<file path="src/rtl/cpu_pkg.sv">
// Shared definitions for the decode / operand-fetch stage: ALU opcodes,
// instruction field positions, format bit and register address width.
package cpu_pkg;

    localparam int REG_AW = 2;

    localparam logic [1:0] ALU_ADD = 2'b00;
    localparam logic [1:0] ALU_SUB = 2'b01;
    localparam logic [1:0] ALU_SLL = 2'b10;
    localparam logic [1:0] ALU_AND = 2'b11;

    // Format bit: 0 = R-type, 1 = I-type
    localparam int FMT_BIT   = 7;

    // R-type field positions
    localparam int R_OP_HI   = 6;
    localparam int R_OP_LO   = 5;
    localparam int R_RD_HI   = 4;
    localparam int R_RD_LO   = 3;
    localparam int R_RS_HI   = 2;
    localparam int R_RS_LO   = 1;

    // I-type field positions
    localparam int I_RD_HI   = 6;
    localparam int I_RD_LO   = 5;
    localparam int I_IMM_HI  = 4;
    localparam int I_IMM_LO  = 0;

    // Sign-extend a 5-bit immediate to the 8-bit datapath
    function automatic logic [7:0] sext_imm5(input logic [4:0] imm);
        return {{3{imm[4]}}, imm};
    endfunction

endpackage

</file>
<file path="src/rtl/regfile_4x8.sv">
// 4x8 register file, two combinational read ports, one write port.
// Optional macro OPERAND_FETCH_BYPASS_EN forwards the write data to a
// read port addressing the register being written in the same cycle.
module regfile_4x8
    import cpu_pkg::*;
(
    input  logic              clk,
    input  logic              reset,
    input  logic [REG_AW-1:0] rd_addr1,
    output logic [7:0]        rd_data1,
    input  logic [REG_AW-1:0] rd_addr2,
    output logic [7:0]        rd_data2,
    input  logic              wr_en,
    input  logic [REG_AW-1:0] wr_addr,
    input  logic [7:0]        wr_data
);

    logic [7:0] mem_q [4];

    // Storage: cleared on reset, written on the write strobe
    always_ff @(posedge clk) begin
        if (reset) begin
            for (int i = 0; i < 4; i++) begin
                mem_q[i] <= 8'h00;
            end
        end else if (wr_en) begin
            mem_q[wr_addr] <= wr_data;
        end
    end

`ifdef OPERAND_FETCH_BYPASS_EN
    // Read ports with same-cycle writeback forwarding
    always_comb begin
        if (wr_en && (wr_addr == rd_addr1)) begin
            rd_data1 = wr_data;
        end else begin
            rd_data1 = mem_q[rd_addr1];
        end
        if (wr_en && (wr_addr == rd_addr2)) begin
            rd_data2 = wr_data;
        end else begin
            rd_data2 = mem_q[rd_addr2];
        end
    end
`else
    // Read ports return the stored value; a same-cycle write is not visible
    always_comb begin
        rd_data1 = mem_q[rd_addr1];
        rd_data2 = mem_q[rd_addr2];
    end
`endif

endmodule

</file>
<file path="src/rtl/operand_fetch.sv">
// Decode and operand-fetch stage: decodes R/I instructions, reads the
// register file, blocks hazards with a per-register pending scoreboard and
// presents registered operands to execute. Optional macro:
// OPERAND_FETCH_BYPASS_EN (writeback-to-read forwarding).
module operand_fetch
    import cpu_pkg::*;
#(
    parameter int NREG = 4
) (
    input  logic       clk,
    input  logic       reset,
    input  logic       in_valid,
    input  logic [7:0] in_instr,
    output logic       in_ready,
    output logic       out_valid,
    input  logic       out_ready,
    output logic [7:0] rs_data1,
    output logic [7:0] rs_data2,
    output logic [1:0] alu_op,
    output logic       alu_src,
    output logic [1:0] rd_addr,
    input  logic       wb_en,
    input  logic [1:0] wb_addr,
    input  logic [7:0] wb_data
);

    logic              is_itype_s;
    logic [REG_AW-1:0] dec_rd_s;
    logic [REG_AW-1:0] dec_rs_s;
    logic [1:0]        dec_op_s;
    logic [7:0]        rf_rd1_s;
    logic [7:0]        rf_rd2_s;
    logic [NREG-1:0]   wb_clr_s;
    logic [NREG-1:0]   acc_set_s;
    logic [NREG-1:0]   pend_eff_s;
    logic              hazard_s;
    logic              accept_s;

    logic [NREG-1:0]   pending_q, pending_d;
    logic              out_valid_q;
    logic [7:0]        rs_data1_q;
    logic [7:0]        rs_data2_q;
    logic [1:0]        alu_op_q;
    logic              alu_src_q;
    logic [1:0]        rd_addr_q;

    regfile_4x8 u_rf (
        .clk      (clk),
        .reset    (reset),
        .rd_addr1 (dec_rd_s),
        .rd_data1 (rf_rd1_s),
        .rd_addr2 (dec_rs_s),
        .rd_data2 (rf_rd2_s),
        .wr_en    (wb_en),
        .wr_addr  (wb_addr),
        .wr_data  (wb_data)
    );

    // Field decode for both instruction formats
    always_comb begin
        is_itype_s = in_instr[FMT_BIT];
        dec_rs_s   = in_instr[R_RS_HI:R_RS_LO];
        if (is_itype_s) begin
            dec_rd_s = in_instr[I_RD_HI:I_RD_LO];
            dec_op_s = ALU_ADD;
        end else begin
            dec_rd_s = in_instr[R_RD_HI:R_RD_LO];
            dec_op_s = in_instr[R_OP_HI:R_OP_LO];
        end
    end

    // Hazard detection, handshake and next scoreboard state
    always_comb begin
        wb_clr_s = wb_en ? ({{(NREG-1){1'b0}}, 1'b1} << wb_addr) : {NREG{1'b0}};
`ifdef OPERAND_FETCH_BYPASS_EN
        pend_eff_s = pending_q & ~wb_clr_s;
`else
        pend_eff_s = pending_q;
`endif
        hazard_s  = pend_eff_s[dec_rd_s] || (!is_itype_s && pend_eff_s[dec_rs_s]);
        in_ready  = !hazard_s && (!out_valid_q || out_ready);
        accept_s  = in_valid && in_ready;
        acc_set_s = accept_s ? ({{(NREG-1){1'b0}}, 1'b1} << dec_rd_s) : {NREG{1'b0}};
        // An accept setting the same bit a writeback clears wins
        pending_d = (pending_q & ~wb_clr_s) | acc_set_s;
    end

    // Output register and scoreboard state
    always_ff @(posedge clk) begin
        if (reset) begin
            pending_q   <= {NREG{1'b0}};
            out_valid_q <= 1'b0;
            rs_data1_q  <= 8'h00;
            rs_data2_q  <= 8'h00;
            alu_op_q    <= 2'b00;
            alu_src_q   <= 1'b0;
            rd_addr_q   <= 2'b00;
        end else begin
            pending_q <= pending_d;
            if (accept_s) begin
                out_valid_q <= 1'b1;
                rs_data1_q  <= rf_rd1_s;
                rs_data2_q  <= is_itype_s ? sext_imm5(in_instr[I_IMM_HI:I_IMM_LO]) : rf_rd2_s;
                alu_op_q    <= dec_op_s;
                alu_src_q   <= is_itype_s;
                rd_addr_q   <= dec_rd_s;
            end else if (out_valid_q && out_ready) begin
                out_valid_q <= 1'b0;
            end else begin
                out_valid_q <= out_valid_q;
            end
        end
    end

    assign out_valid = out_valid_q;
    assign rs_data1  = rs_data1_q;
    assign rs_data2  = rs_data2_q;
    assign alu_op    = alu_op_q;
    assign alu_src   = alu_src_q;
    assign rd_addr   = rd_addr_q;

endmodule

</file>
<file path="config.mk">
export PLATFORM = asap7
export DESIGN_NAME = operand_fetch
export DESIGN_NICKNAME = d
export VERILOG_FILES = /design/src/rtl/cpu_pkg.sv /design/src/rtl/regfile_4x8.sv /design/src/rtl/operand_fetch.sv
export SDC_FILE = /design/constraint.sdc
export NUM_CORES = 1
export LEC_CHECK = 0
export ABC_CLOCK_PERIOD_IN_PS = 510
export BUFFER_PORTS_ARGS = -buffer_cell BUFx4_ASAP7_75t_R
export CAP_MARGIN = 20
export CORE_AREA = 1.2 1.2 11 11.2
export CORNER = WC
export CTS_BUF_LIST = BUFx8_ASAP7_75t_R BUFx16f_ASAP7_75t_R
export DETAILED_ROUTE_END_ITERATION = 6
export DIE_AREA = 0 0 12.2 12.4
export HOLD_SLACK_MARGIN = 3.0
export PLACE_DENSITY = 0.67
export RECOVER_POWER = 25
export SYNTH_ARGS = -nofsm -noshare
export SYNTH_HDL_FRONTEND = slang
export SYNTH_SLANG_ARGS = --single-unit
</file>
<file path="constraint.sdc">
# times in ps, capacitances in fF
create_clock -name clk -period 510 [get_ports clk]
set_input_delay 102 -clock clk [delete_from_list [all_inputs] [get_ports clk]]
set_output_delay 102 -clock clk [all_outputs]
set_load 1 [all_outputs]
</file>
==> reports/qor.log, run 1 <==
qor: status.run_status complete, no violations
qor: worst_hold_path.terminating_pin_of_the_worst_hold_path out_valid
qor: finish.areaGrowthSynthToFinish 17.2%
qor: yosys.synthDominantAreaCellType DFFHQNx1
qor: floorplan.starting_density 49.7%
qor: global_routing.number_of_global_route_vias_before_repair 3156
qor: drt.avgViaCountPerCell 6.53
qor: clocking.clk-insertion-delay-late 74 ps
qor: timing.final.period_utilization 93.9%
qor: clocking.clock_sink_count 58
qor: drt.antenna_nets_post_route 0
qor: power.comb_power_share 18.3%
qor: clocking.cts.clk_slew.worst_paths 22 ps
qor: yosys.synth_top_cells_by_area DFFHQNx1 (36%), OA211x2 (9.7%), OR3x1 (9.1%)
qor: yosys.cells_after_synth 419
qor: timing.final_hold_viol_count 0
qor: yosys.post_synth_most_frequent_cells INVx1 (82), DFFHQNx1 (58), OR3x1 (49)
qor: setup_path.critPathRequiredTime 408 ps
qor: global_routing.grt_overflow_total 0
qor: finish.antenna_diodes 0
qor: timing.final_count_of_negative_setup_slack_endpoints 0
qor: setup_path.r2r_slack 79 ps
qor: global_routing.grt_start_max_net_pins 45
qor: run.cap_violations 0
qor: setup_path.crit_type flop to output pin
qor: power.power.density_cell_area 5500 nW/um2
qor: clocking.post_cts_resized 0
qor: placed_design.post-dp-hpwl 680 um
qor: drt.drt-total-wl 949 um
qor: worst_hold_path.worstHoldStart out_ready
qor: setup_path.worst_setup_path_start_kind flop
qor: finish.layout-drive-gt1-share 30.5%
qor: clocking.quantity_of_hold_fixing_buffers_added_after_cts 0
qor: yosys.synthesis.yosys.warnings 1
qor: clocking.clock_tree.buffer_depth 2
qor: placed_design.io_buffers 45
qor: yosys.synth_seq_area_share 36.0%
qor: setup_path.timing.critical_path.fanout_max 4
qor: setup_path.reg2reg_to rs_data2[2]
qor: yosys.synth.lib_cells_used.distinct 24
qor: clocking.cts_setup_buffers 0
qor: drt.dr_total_vias 3465
qor: timing.worst_slew_pin_slew 234 ps
qor: clocking.tritoncts built
qor: setup_path.worstSetupEndpointType output pin
qor: yosys.yosys_register_bits 58
qor: clocking.cts_made_buffers 9
qor: power.p_int 0.229 mW
qor: timing.max-slew-margin-rel 26.9%
qor: drt.avgRoutedWirePerCell 1.79 um
qor: floorplan.core_area 94.5 um2
qor: timing.timing.fmax 2090 MHz
qor: finish.total_number_of_nets_in_the_final_design 477
qor: timing.period_minus_slack 479 ps
qor: floorplan.x_dimension_of_the_die 12.2 um
qor: yosys.synth_largest_type_area_fraction 36.0%
qor: yosys.ys_dominant_reg_cell DFFHQNx1
qor: power.power_switching_share 24.0%
qor: floorplan.num_rows 36
qor: power.clockPowerShare 42.7%
qor: worst_hold_path.hold_path_class input port to flop
qor: placed_design.place.gp.congestion 0.544
qor: yosys.post_synth_instance_area 46.9 um2
qor: yosys.avgSynthCellArea 0.112 um2
qor: floorplan.die_y 12.4 um
qor: clocking.htree_num_levels 3
qor: power.ir_drop 1.89 mV
qor: drt.route.detailed.drc 0
qor: global_routing.track_usage 7.73%
qor: yosys.synthArstFlopShare 0%
qor: yosys.synth.most_common_cell INVx1
qor: timing.clock_skew 3.86 ps
qor: timing.timing.final.max_slew_violations 0
qor: floorplan.io_pins 46
qor: clocking.cts_root_buffer BUFx8
qor: timing.holdWs 80.2 ps
qor: power.seqPwrFrac 39.0%
qor: finish.fillCellCount 499
qor: worst_hold_path.hold-path-cell-count 3
qor: timing.rsz0062_at_grt no
qor: drt.detailedRoute.firstIterationViolations 102
qor: global_routing.grt_first_pass_wirelength 1.51 mm
qor: setup_path.reg2regPathDepth 7
qor: finish.instances_no_fill 531
qor: setup_path.critPathArrivalTime 377 ps
qor: finish.utilization 58.2%
qor: timing.setup-tns-final 0 ps
qor: setup_path.worst_r2r_startpoint pend_eff_s[3]
qor: power.leakagePower 707 nW
qor: placed_design.placed_cells 515
qor: drt.drt_pre_antenna_iters 4
qor: floorplan.die_footprint 151 um2
qor: yosys.synth.net_count 442
qor: power.switchingPower 0.0728 mW
## cells in the final DEF, fill, tap and decap left out, types with 3 or more instances in the layout
cell type / instances
BUFx4: 44
BUFx16f: 3
OR2x2: 5
BUFx6f: 3
DFFHQNx1: 58
OA211x2: 39
NAND2x1: 37
AOI211x1: 3
OA21x2: 4
BUFx2: 14
AO21x1: 47
BUFx8: 10
AND2x2: 6
NOR2x1: 3
INVx1: 82
OR4x1: 5
OR3x1: 49
AO211x2: 3
AND3x1: 30
## flip-flops by register name (all words and copies together), names as in the netlist
| register | cells |
|---|---|
| u_rf.mem_q | 32 |
| rs_data1 | 8 |
| rs_data2 | 8 |
| pend_eff_s | 4 |
| alu_op | 2 |
| rd_addr | 2 |
| alu_src | 1 |
| out_valid | 1 |
## how the worst max path moves through the flow
stage / startpoint / to / slack (ps) / depth (start not counted)
3_5_place_dp: in_instr[7] / pend_eff_s[1] / 7 / 8
6_report: pend_eff_s[3] / in_ready / 31 / 5
4_1_cts: pend_eff_s[1] / in_ready / 32 / 5
2_1_floorplan: in_instr[7] / rs_data1[4] / 37 / 9
5_1_grt: pend_eff_s[3] / in_ready / 20 / 5
3_3_place_gp: in_instr[7] / pend_eff_s[1] / 14 / 8
## cell type report
| type | count | area, um2 | area share (%) |
|---|---|---|---|
| repair buffers | 64 | 6.24 | 11.3 |
| multi-input cells | 239 | 23.2 | 42.2 |
| clock buffers | 13 | 2.71 | 4.93 |
| well taps | 72 | 2.10 | 3.82 |
| inverters | 82 | 3.59 | 6.52 |
| clock inverters | 3 | 0.233 | 0.424 |
| flip-flops and latches | 58 | 16.9 | 30.7 |
## routing by layer
layer | GRT usage (%) | wire length, um | vias up
M5 | 2.20 | 22 | 0
M4 | 2.04 | 73 | 26
M1 | - | - | 1454
M2 | 18.5 | 408 | 1822
M7 | 0 | 0 | -
M6 | 0 | 0 | 0
M3 | 15.0 | 444 | 163
## logic make-up after synthesis
group / share of synthesized area [%]
AOI/OAI and AO/OA: 23.4
buffers and inverters: 14.5
DFF: 36.0
and+or+nand+nor: 26.1
## worst max-delay path: stages (launching register included)
cell and delay (ps):
DFFHQNx1 99, AND2x2 45, AO21x1 39, OA211x2 53, AND3x1 27, BUFx4 38
## power groups by stage
stage               Sequential (mW)  Combinational [mW]  Clock, mW
global placement              0.121              0.0554          0
detailed placement            0.122              0.0557          0
floorplan                     0.121              0.0420          0
CTS                           0.118              0.0559      0.130
global route                  0.118              0.0585      0.134
finish                        0.118              0.0555      0.129
## per-stage QoR
step / total power, mW / cell area (um2) / setup WS (ps)
2_1_floorplan: 0.163 / 46.9 / 37.3
3_3_place_gp: 0.177 / 52.1 / 13.6
3_5_place_dp: 0.177 / 52.1 / 6.95
4_1_cts: 0.304 / 55.1 / 32.0
5_1_grt: 0.311 / 55.0 / 20.3
6_report: 0.303 / 55.0 / 30.9
Note: power is estimated with default switching activity, not from simulation.
==> run 2: changes to the inputs <==
--- a/config.mk
+++ b/config.mk
@@ -5,7 +5,7 @@
 export SDC_FILE = /design/constraint.sdc
 export NUM_CORES = 1
 export LEC_CHECK = 0
-export ABC_CLOCK_PERIOD_IN_PS = 510
+export ABC_CLOCK_PERIOD_IN_PS = 420
 export BUFFER_PORTS_ARGS = -buffer_cell BUFx4_ASAP7_75t_R
 export CAP_MARGIN = 20
 export CORE_AREA = 1.2 1.2 11 11.2
@@ -14,7 +14,7 @@
 export DETAILED_ROUTE_END_ITERATION = 6
 export DIE_AREA = 0 0 12.2 12.4
 export HOLD_SLACK_MARGIN = 3.0
-export PLACE_DENSITY = 0.67
+export PLACE_DENSITY = 0.78
 export RECOVER_POWER = 25
 export SYNTH_ARGS = -nofsm -noshare
 export SYNTH_HDL_FRONTEND = slang
==> constraint.sdc (replaced) <==
# times in ps, capacitances in fF
create_clock -name clk -period 420 [get_ports clk]
set_input_delay 84 -clock clk [delete_from_list [all_inputs] [get_ports clk]]
set_output_delay 84 -clock clk [all_outputs]
set_load 1 [all_outputs]
==> run 2 against run 1 <==
  * Clock power about the same
  * Setup slack worse by 35 ps
  * Critical path depth unchanged
  * Die area unchanged
  * Utilization up 0.82 points
  * Register-to-register slack worse by 79 ps
  * Sequential power up 21%
  * Combinational power up 27%
  * The run now ends with setup timing unresolved
  * Global-route usage up 0.18 points
  * Sequential share of layout area down 0.43 points
  * First-iteration DRC count up 47%
  * Largest power group is now registers
  * Flip-flop and latch count unchanged
==> reports/qor.log, run 2 (synthesis gave the netlist of run 1 again) <==
qor: clocking.clock_tree.buffer_depth 2 [unchanged]
qor: setup_path.worst_setup_path_start_kind flop [unchanged]
qor: finish.layout-drive-gt1-share 32.5% [was 30.5%]
qor: status.failed_checks setup timing
qor: finish.layout.cells.most_common_list INVx1 (83), DFFHQNx1 (58), OR3x1 (49) [was INVx1 (82), DFFHQNx1 (58), OR3x1 (49)]
qor: floorplan.num_rows 36 [unchanged]
qor: timing.final_hold_viol_count 0 [unchanged]
qor: global_routing.grt_overflow_total 0 [unchanged]
qor: placed_design.detailedPlace.worstSlack -51.4 ps [was 6.95 ps]
qor: timing.clock_skew 3.74 ps [was 3.86 ps]
qor: placed_design.place.gp.congestion 0.549 [was 0.544]
qor: power.power.density_cell_area 6130 nW/um2 [was 5500 nW/um2]
qor: timing.period_minus_slack 424 ps
qor: drt.detailedRoute.firstIterationViolations 150 [was 102]
qor: floorplan.die_footprint 151 um2 [unchanged]
qor: floorplan.core_area 94.5 um2 [unchanged]
qor: timing.worst_slew_pin_slew 192 ps [was 234 ps]
qor: setup_path.crit_type flop to output pin [unchanged]
qor: global_routing.number_of_global_route_vias_before_repair 3279 [was 3156]
qor: timing.setup_ws -4.31 ps [was 30.9 ps]
qor: finish.mostFrequentLayoutCell INVx1 [unchanged]
qor: global_routing.grt_start_max_net_pins 45 [unchanged]
qor: drt.drt-total-wl 963 um [was 949 um]
qor: finish.top_register u_rf.mem_q [unchanged]
qor: worst_hold_path.hold_path_class input port to flop [unchanged]
qor: setup_path.timing.critical_path.fanout_max 2 [was 4]
qor: clocking.htree_num_levels 3 [unchanged]
qor: floorplan.io_pins 46 [unchanged]
qor: placed_design.post-dp-hpwl 698 um [was 680 um]
qor: finish.utilization 59.1% [was 58.2%]
qor: global_routing.grt_first_pass_wirelength 1.55 mm [was 1.51 mm]
qor: clocking.clk-insertion-delay-late 74 ps [about the same]
qor: finish.largest_register_ffs 32 [unchanged]
qor: drt.dr_total_vias 3574 [was 3465]
qor: clocking.tritoncts built [unchanged]
qor: floorplan.x_dimension_of_the_die 12.2 um [unchanged]
qor: drt.route.detailed.drc 0 [unchanged]
qor: timing.timing.fmax 2360 MHz
qor: setup_path.worstSetupEndpointType output pin [unchanged]
qor: setup_path.critPathRequiredTime 336 ps [was 408 ps]
qor: drt.antenna_nets_post_route 0 [unchanged]
qor: global_routing.track_usage 7.91% [was 7.73%]
qor: drt.avgViaCountPerCell 6.58 [was 6.53]
qor: placed_design.io_buffers 45 [unchanged]
qor: placed_design.placed_cells 526 [was 515]
qor: finish.fillCellCount 479 [was 499]
qor: power.ir_drop 2.23 mV [was 1.89 mV]
qor: timing.final_count_of_negative_setup_slack_endpoints 3 [was 0]
qor: run.cap_violations 0 [unchanged]
qor: finish.instances_no_fill 543 [was 531]
qor: drt.drt_pre_antenna_iters 4 [unchanged]
qor: power.leakagePower 718 nW [was 707 nW]
qor: timing.timing.final.max_slew_violations 0 [unchanged]
qor: clocking.cts.clk_slew.worst_paths 20 ps [was 22 ps]
qor: drt.avgRoutedWirePerCell 1.77 um [was 1.79 um]
qor: timing.setup-tns-final -5.10 ps [was 0 ps]
qor: clocking.cts_root_buffer BUFx8 [unchanged]
qor: setup_path.critPathArrivalTime 340 ps [was 377 ps]
qor: timing.rsz0062_at_grt yes [was no]
qor: finish.total_number_of_nets_in_the_final_design 489 [was 477]
qor: finish.antenna_diodes 0 [unchanged]
qor: clocking.cts_made_buffers 9 [unchanged]
qor: timing.final.period_utilization 101%
qor: floorplan.die_y 12.4 um [unchanged]
qor: status.run_status finished, violations left [was complete, no violations]
qor: finish.areaGrowthSynthToFinish 18.9% [was 17.2%]
qor: clocking.clock_sink_count 58 [unchanged]
qor: floorplan.starting_density 49.7% [unchanged]
qor: timing.max-slew-margin-rel 40.1% [was 26.9%]
run 2: path summary, 6_finish.rpt:
| path | from | to | slack [ps] | depth (start not counted) |
|---|---|---|---|---|
| min reg2reg | rs_data2[2] | rs_data2[2] | 96 | 1 |
| max reg2reg | pend_eff_s[1] | rs_data1[6] | -0.7 | 8 |
| min | out_ready | out_valid | 64 | 3 |
| max | pend_eff_s[1] | in_ready | -4 | 5 |
run 2: area by class of cell:
type | instances | area (um2) | area share [%]
Clock buffer | 11 | 2.07 | 3.71
Clock inverter | 5 | 0.306 | 0.549
Inverter | 82 | 3.59 | 6.43
Multi-Input combinational cell | 239 | 23.3 | 41.8
Sequential cell | 58 | 16.9 | 30.3
Tap cell | 72 | 2.10 | 3.76
Timing Repair Buffer | 76 | 7.51 | 13.5
run 2: routing by layer:
layer	part of all wire, %	global-route usage (%)	wire length, um
M4	10	2.46	96
M3	47	15.3	448
M7	0	0	0
M6	0	0	0
M2	41	18.7	396
M5	2.2	2.14	21
run 2: what timing repair did:
action,4_1_cts,5_1_grt
hold buffers,0,0
endpoints found under the hold margin,0,0
endpoints found under the setup margin,1,14
pin swaps,3,2
resized for setup,1,0
setup buffers,1,0
cloned,0,0
run 2: through the flow:
stage | instance area, um2 | hold WS [ps] | power (mW)
finish | 55.8 | 63.6 | 0.342
detailed placement | 53.3 | 93.4 | 0.218
global placement | 53.3 | 91.7 | 0.217
CTS | 55.8 | 62.3 | 0.342
floorplan | 47.4 | 82.5 | 0.199
global route | 55.8 | 64.7 | 0.351
run 2: critical path, stage by stage (launching register included):
cell,delay [ps]
DFFHQNx1,81
AND2x2,40
AO211x2,35
OA211x2,55
AND3x1,29
BUFx4f,28
run 2: report_power, final:
| group | internal (mW) | switching [mW] |
|---|---|---|
| clock network | 0.0782 | 0.0496 |
| logic | 0.0377 | 0.0324 |
| registers | 0.140 | 0.00325 |
| total | 0.256 | 0.0853 |
==> run 3: changes to the inputs <==
--- a/config.mk
+++ b/config.mk
@@ -6,15 +6,15 @@
 export NUM_CORES = 1
 export LEC_CHECK = 0
 export ABC_CLOCK_PERIOD_IN_PS = 420
-export BUFFER_PORTS_ARGS = -buffer_cell BUFx4_ASAP7_75t_R
 export CAP_MARGIN = 20
 export CORE_AREA = 1.2 1.2 11 11.2
 export CORNER = WC
 export CTS_BUF_LIST = BUFx8_ASAP7_75t_R BUFx16f_ASAP7_75t_R
 export DETAILED_ROUTE_END_ITERATION = 6
 export DIE_AREA = 0 0 12.2 12.4
+export DONT_BUFFER_PORTS = 1
 export HOLD_SLACK_MARGIN = 3.0
-export PLACE_DENSITY = 0.78
+export PLACE_DENSITY = 0.73
 export RECOVER_POWER = 25
 export SYNTH_ARGS = -nofsm -noshare
 export SYNTH_HDL_FRONTEND = slang
==> run 3 against run 2 <==
  * The flow now finishes without violations
  * Clock skew increased by 0.95 ps
  * Flip-flop and latch count unchanged
  * First-iteration DRC count increased by 6.7%
  * Critical path type unchanged
  * Critical endpoint unchanged
==> reports/qor.log, run 3 (synthesis gave the netlist of run 1 again) <==
qor: finish.antenna_diodes 0 [unchanged]
qor: drt.antenna_nets_post_route 0 [unchanged]
qor: status.run_status complete, no violations [was finished, violations left]
qor: finish.mostFrequentLayoutCell INVx1 [unchanged]
qor: finish.utilization 53.9% [was 59.1%]
qor: clocking.cts_root_buffer BUFx8 [unchanged]
qor: timing.holdWs 7.45 ps [was 63.6 ps]
qor: timing.worst_slew_pin_slew 197 ps [was 192 ps]
qor: setup_path.reg2regPathDepth 8 [unchanged]
qor: timing.timing.final.max_slew_violations 0 [unchanged]
qor: placed_design.detailedPlace.worstSlack 0.159 ps [was -51.4 ps]
qor: setup_path.crit_type flop to output pin [unchanged]
qor: drt.avgViaCountPerCell 6.77 [was 6.58]
qor: timing.setup_ws 12.7 ps [was -4.31 ps]
qor: timing.final.period_utilization 97.0% [was 101%]
qor: drt.drt-total-wl 939 um [was 963 um]
qor: setup_path.worst_r2r_startpoint pend_eff_s[3] [was pend_eff_s[1]]
qor: timing.clock_skew 4.69 ps [was 3.74 ps]
qor: floorplan.core_area 94.5 um2 [unchanged]
qor: global_routing.number_of_global_route_vias_before_repair 2958 [was 3279]
qor: timing.setup-tns-final 0 ps [was -5.10 ps]
qor: worst_hold_path.hold_path_class input port to flop [unchanged]
qor: finish.top_register u_rf.mem_q [unchanged]
qor: setup_path.number_of_buffer_and_inverter_instances_along_the_worst_setup_path 0 [was 1]
qor: global_routing.grt_overflow_total 0 [unchanged]
qor: setup_path.r2r_slack 15 ps [was -0.7 ps]
qor: setup_path.cp_slowest_stage_delay 83 ps [was 81 ps]
qor: drt.drt_pre_antenna_iters 4 [unchanged]
qor: worst_hold_path.worstHoldStart reset [was out_ready]
qor: power.ir_drop 2.92 mV [was 2.23 mV]
qor: worst_hold_path.terminating_pin_of_the_worst_hold_path rs_data2[2] [was out_valid]
qor: timing.max-slew-margin-rel 38.6% [was 40.1%]
qor: power.power.density_cell_area 6720 nW/um2 [was 6130 nW/um2]
qor: power.leakagePower 606 nW [was 718 nW]
qor: drt.detailedRoute.firstIterationViolations 160 [was 150]
qor: timing.final_hold_viol_count 0 [unchanged]
qor: clocking.clk-insertion-delay-late 75 ps [was 74 ps]
qor: placed_design.io_buffers 0 [was 45]
qor: run.cap_violations 0 [unchanged]
qor: placed_design.place.gp.congestion 0.587 [was 0.549]
qor: finish.areaGrowthSynthToFinish 8.38% [was 18.9%]
qor: timing.final_count_of_negative_setup_slack_endpoints 0 [was 3]
qor: finish.regArea 16.9 um2 [unchanged]
qor: setup_path.reg2reg_to rs_data2[7] [was rs_data1[6]]
qor: clocking.htree_num_levels 3 [unchanged]
qor: clocking.clock_tree.buffer_depth 2 [unchanged]
qor: timing.rsz0062_at_grt no [was yes]
qor: finish.layout-drive-gt1-share 24.3% [was 32.5%]
qor: setup_path.worstSetupEndpointType output pin [unchanged]
qor: drt.route.detailed.drc 0 [unchanged]
qor: setup_path.critPathArrivalTime 323 ps [was 340 ps]
qor: finish.total_number_of_nets_in_the_final_design 438 [was 489]
qor: clocking.cts.clk_slew.worst_paths 23 ps [was 20 ps]
qor: finish.largest_register_ffs 32 [unchanged]
qor: finish.finish.instance_area 50.9 um2 [was 55.8 um2]
qor: floorplan.die_footprint 151 um2 [unchanged]
qor: finish.multiInputGateArea 23.3 um2 [unchanged]
qor: setup_path.timing.critical_path.fanout_max 2 [unchanged]
qor: timing.timing.fmax 2460 MHz [was 2360 MHz]
qor: global_routing.track_usage 7.71% [was 7.91%]
qor: setup_path.cp_cell_sequence AND2x2, AO21x1, OA211x2, AND3x1 [was AND2x2, AO211x2, OA211x2, AND3x1, BUFx4f]
qor: floorplan.x_dimension_of_the_die 12.2 um [unchanged]
qor: floorplan.num_rows 36 [unchanged]
qor: setup_path.critical-path-slowest-cell DFFHQNx1 [unchanged]
qor: drt.avgRoutedWirePerCell 1.91 um [was 1.77 um]
qor: setup_path.critPathRequiredTime 336 ps [about the same]
qor: worst_hold_path.hold-path-cell-count 1 [was 3]
qor: finish.fillCellCount 497 [was 479]
qor: placed_design.detailed_place.area 47.9 um2 [was 53.3 um2]
qor: placed_design.post-dp-hpwl 672 um [was 698 um]
qor: setup_path.worst_setup_path_start_kind flop [unchanged]
qor: global_routing.grt_first_pass_wirelength 1.47 mm [was 1.55 mm]
qor: floorplan.io_pins 46 [unchanged]
qor: timing.period_minus_slack 407 ps [was 424 ps]
qor: global_routing.grt_start_max_net_pins 46 [was 45]
qor: clocking.tritoncts built [unchanged]
qor: floorplan.die_y 12.4 um [unchanged]
qor: floorplan.starting_density 49.7% [unchanged]
qor: clocking.clock_sink_count 58 [unchanged]
qor: clocking.cts_made_buffers 9 [unchanged]
qor: clocking.post_cts_resized 0 [was 1]
qor: finish.layout.cells.most_common_list INVx1 (83), DFFHQNx1 (58), OR3x1 (49) [unchanged]
qor: drt.dr_total_vias 3329 [was 3574]
qor: setup_path.crit_family compound AO/OA/AOI/OAI gates [unchanged]
## run 3: repair_timing
action,4_1_cts,5_1_grt
endpoints found under the setup margin,0,2
hold endpoints to repair,1,0
setup buffers,0,2
hold buffers,1,0
## run 3: stage by stage
stage,power [mW],cells
finish,0.342,492
global route,0.352,492
CTS,0.342,490
detailed placement,0.199,473
global placement,0.199,473
floorplan,0.199,419
## run 3: per-layer routing
metal  global-route usage, %  vias to the layer above  wire, um
M6                         0                        0         0
M3                      13.8                      172       407
M7                         0                        -         0
M5                      3.10                        0        36
M1                         -                     1376         -
M4                      3.07                       30       103
M2                      18.1                     1751       392
## run 3: worst max path at each step
stage / start / slack (ps) / depth (start not counted) / to
2_1_floorplan: in_instr[7] / -22 / 9 / rs_data1[4]
3_3_place_gp: in_instr[7] / 5 / 9 / rs_data2[3]
3_5_place_dp: in_instr[3] / 0.2 / 8 / rs_data2[7]
4_1_cts: pend_eff_s[3] / 14 / 4 / in_ready
5_1_grt: pend_eff_s[3] / 1 / 8 / rs_data2[5]
6_report: pend_eff_s[3] / 13 / 4 / in_ready
## run 3: where the power goes
group	internal [mW]	switching, mW	total [mW]
clock network	0.0957	0.0500	0.146
logic	0.0262	0.0263	0.0529
registers	0.140	0.00315	0.143
## run 3: worst register-to-register path: stages (launching register included)
cell and delay, ps:
DFFHQNx1 82, AND2x2 34, AO21x1 30, NOR2x1 19
OR5x1 84, BUFx3 43, BUFx2 42, AND3x1 31
AO21x1 33
## run 3: layout make-up
cell class              count  share of cell area (%)
multi-input cells         239                    45.8
flip-flops and latches     58                    33.2
well taps                  72                    4.13
repair buffers             25                    4.38
clock inverters             3                   0.344
clock buffers              13                    5.04
inverters                  82                    7.05
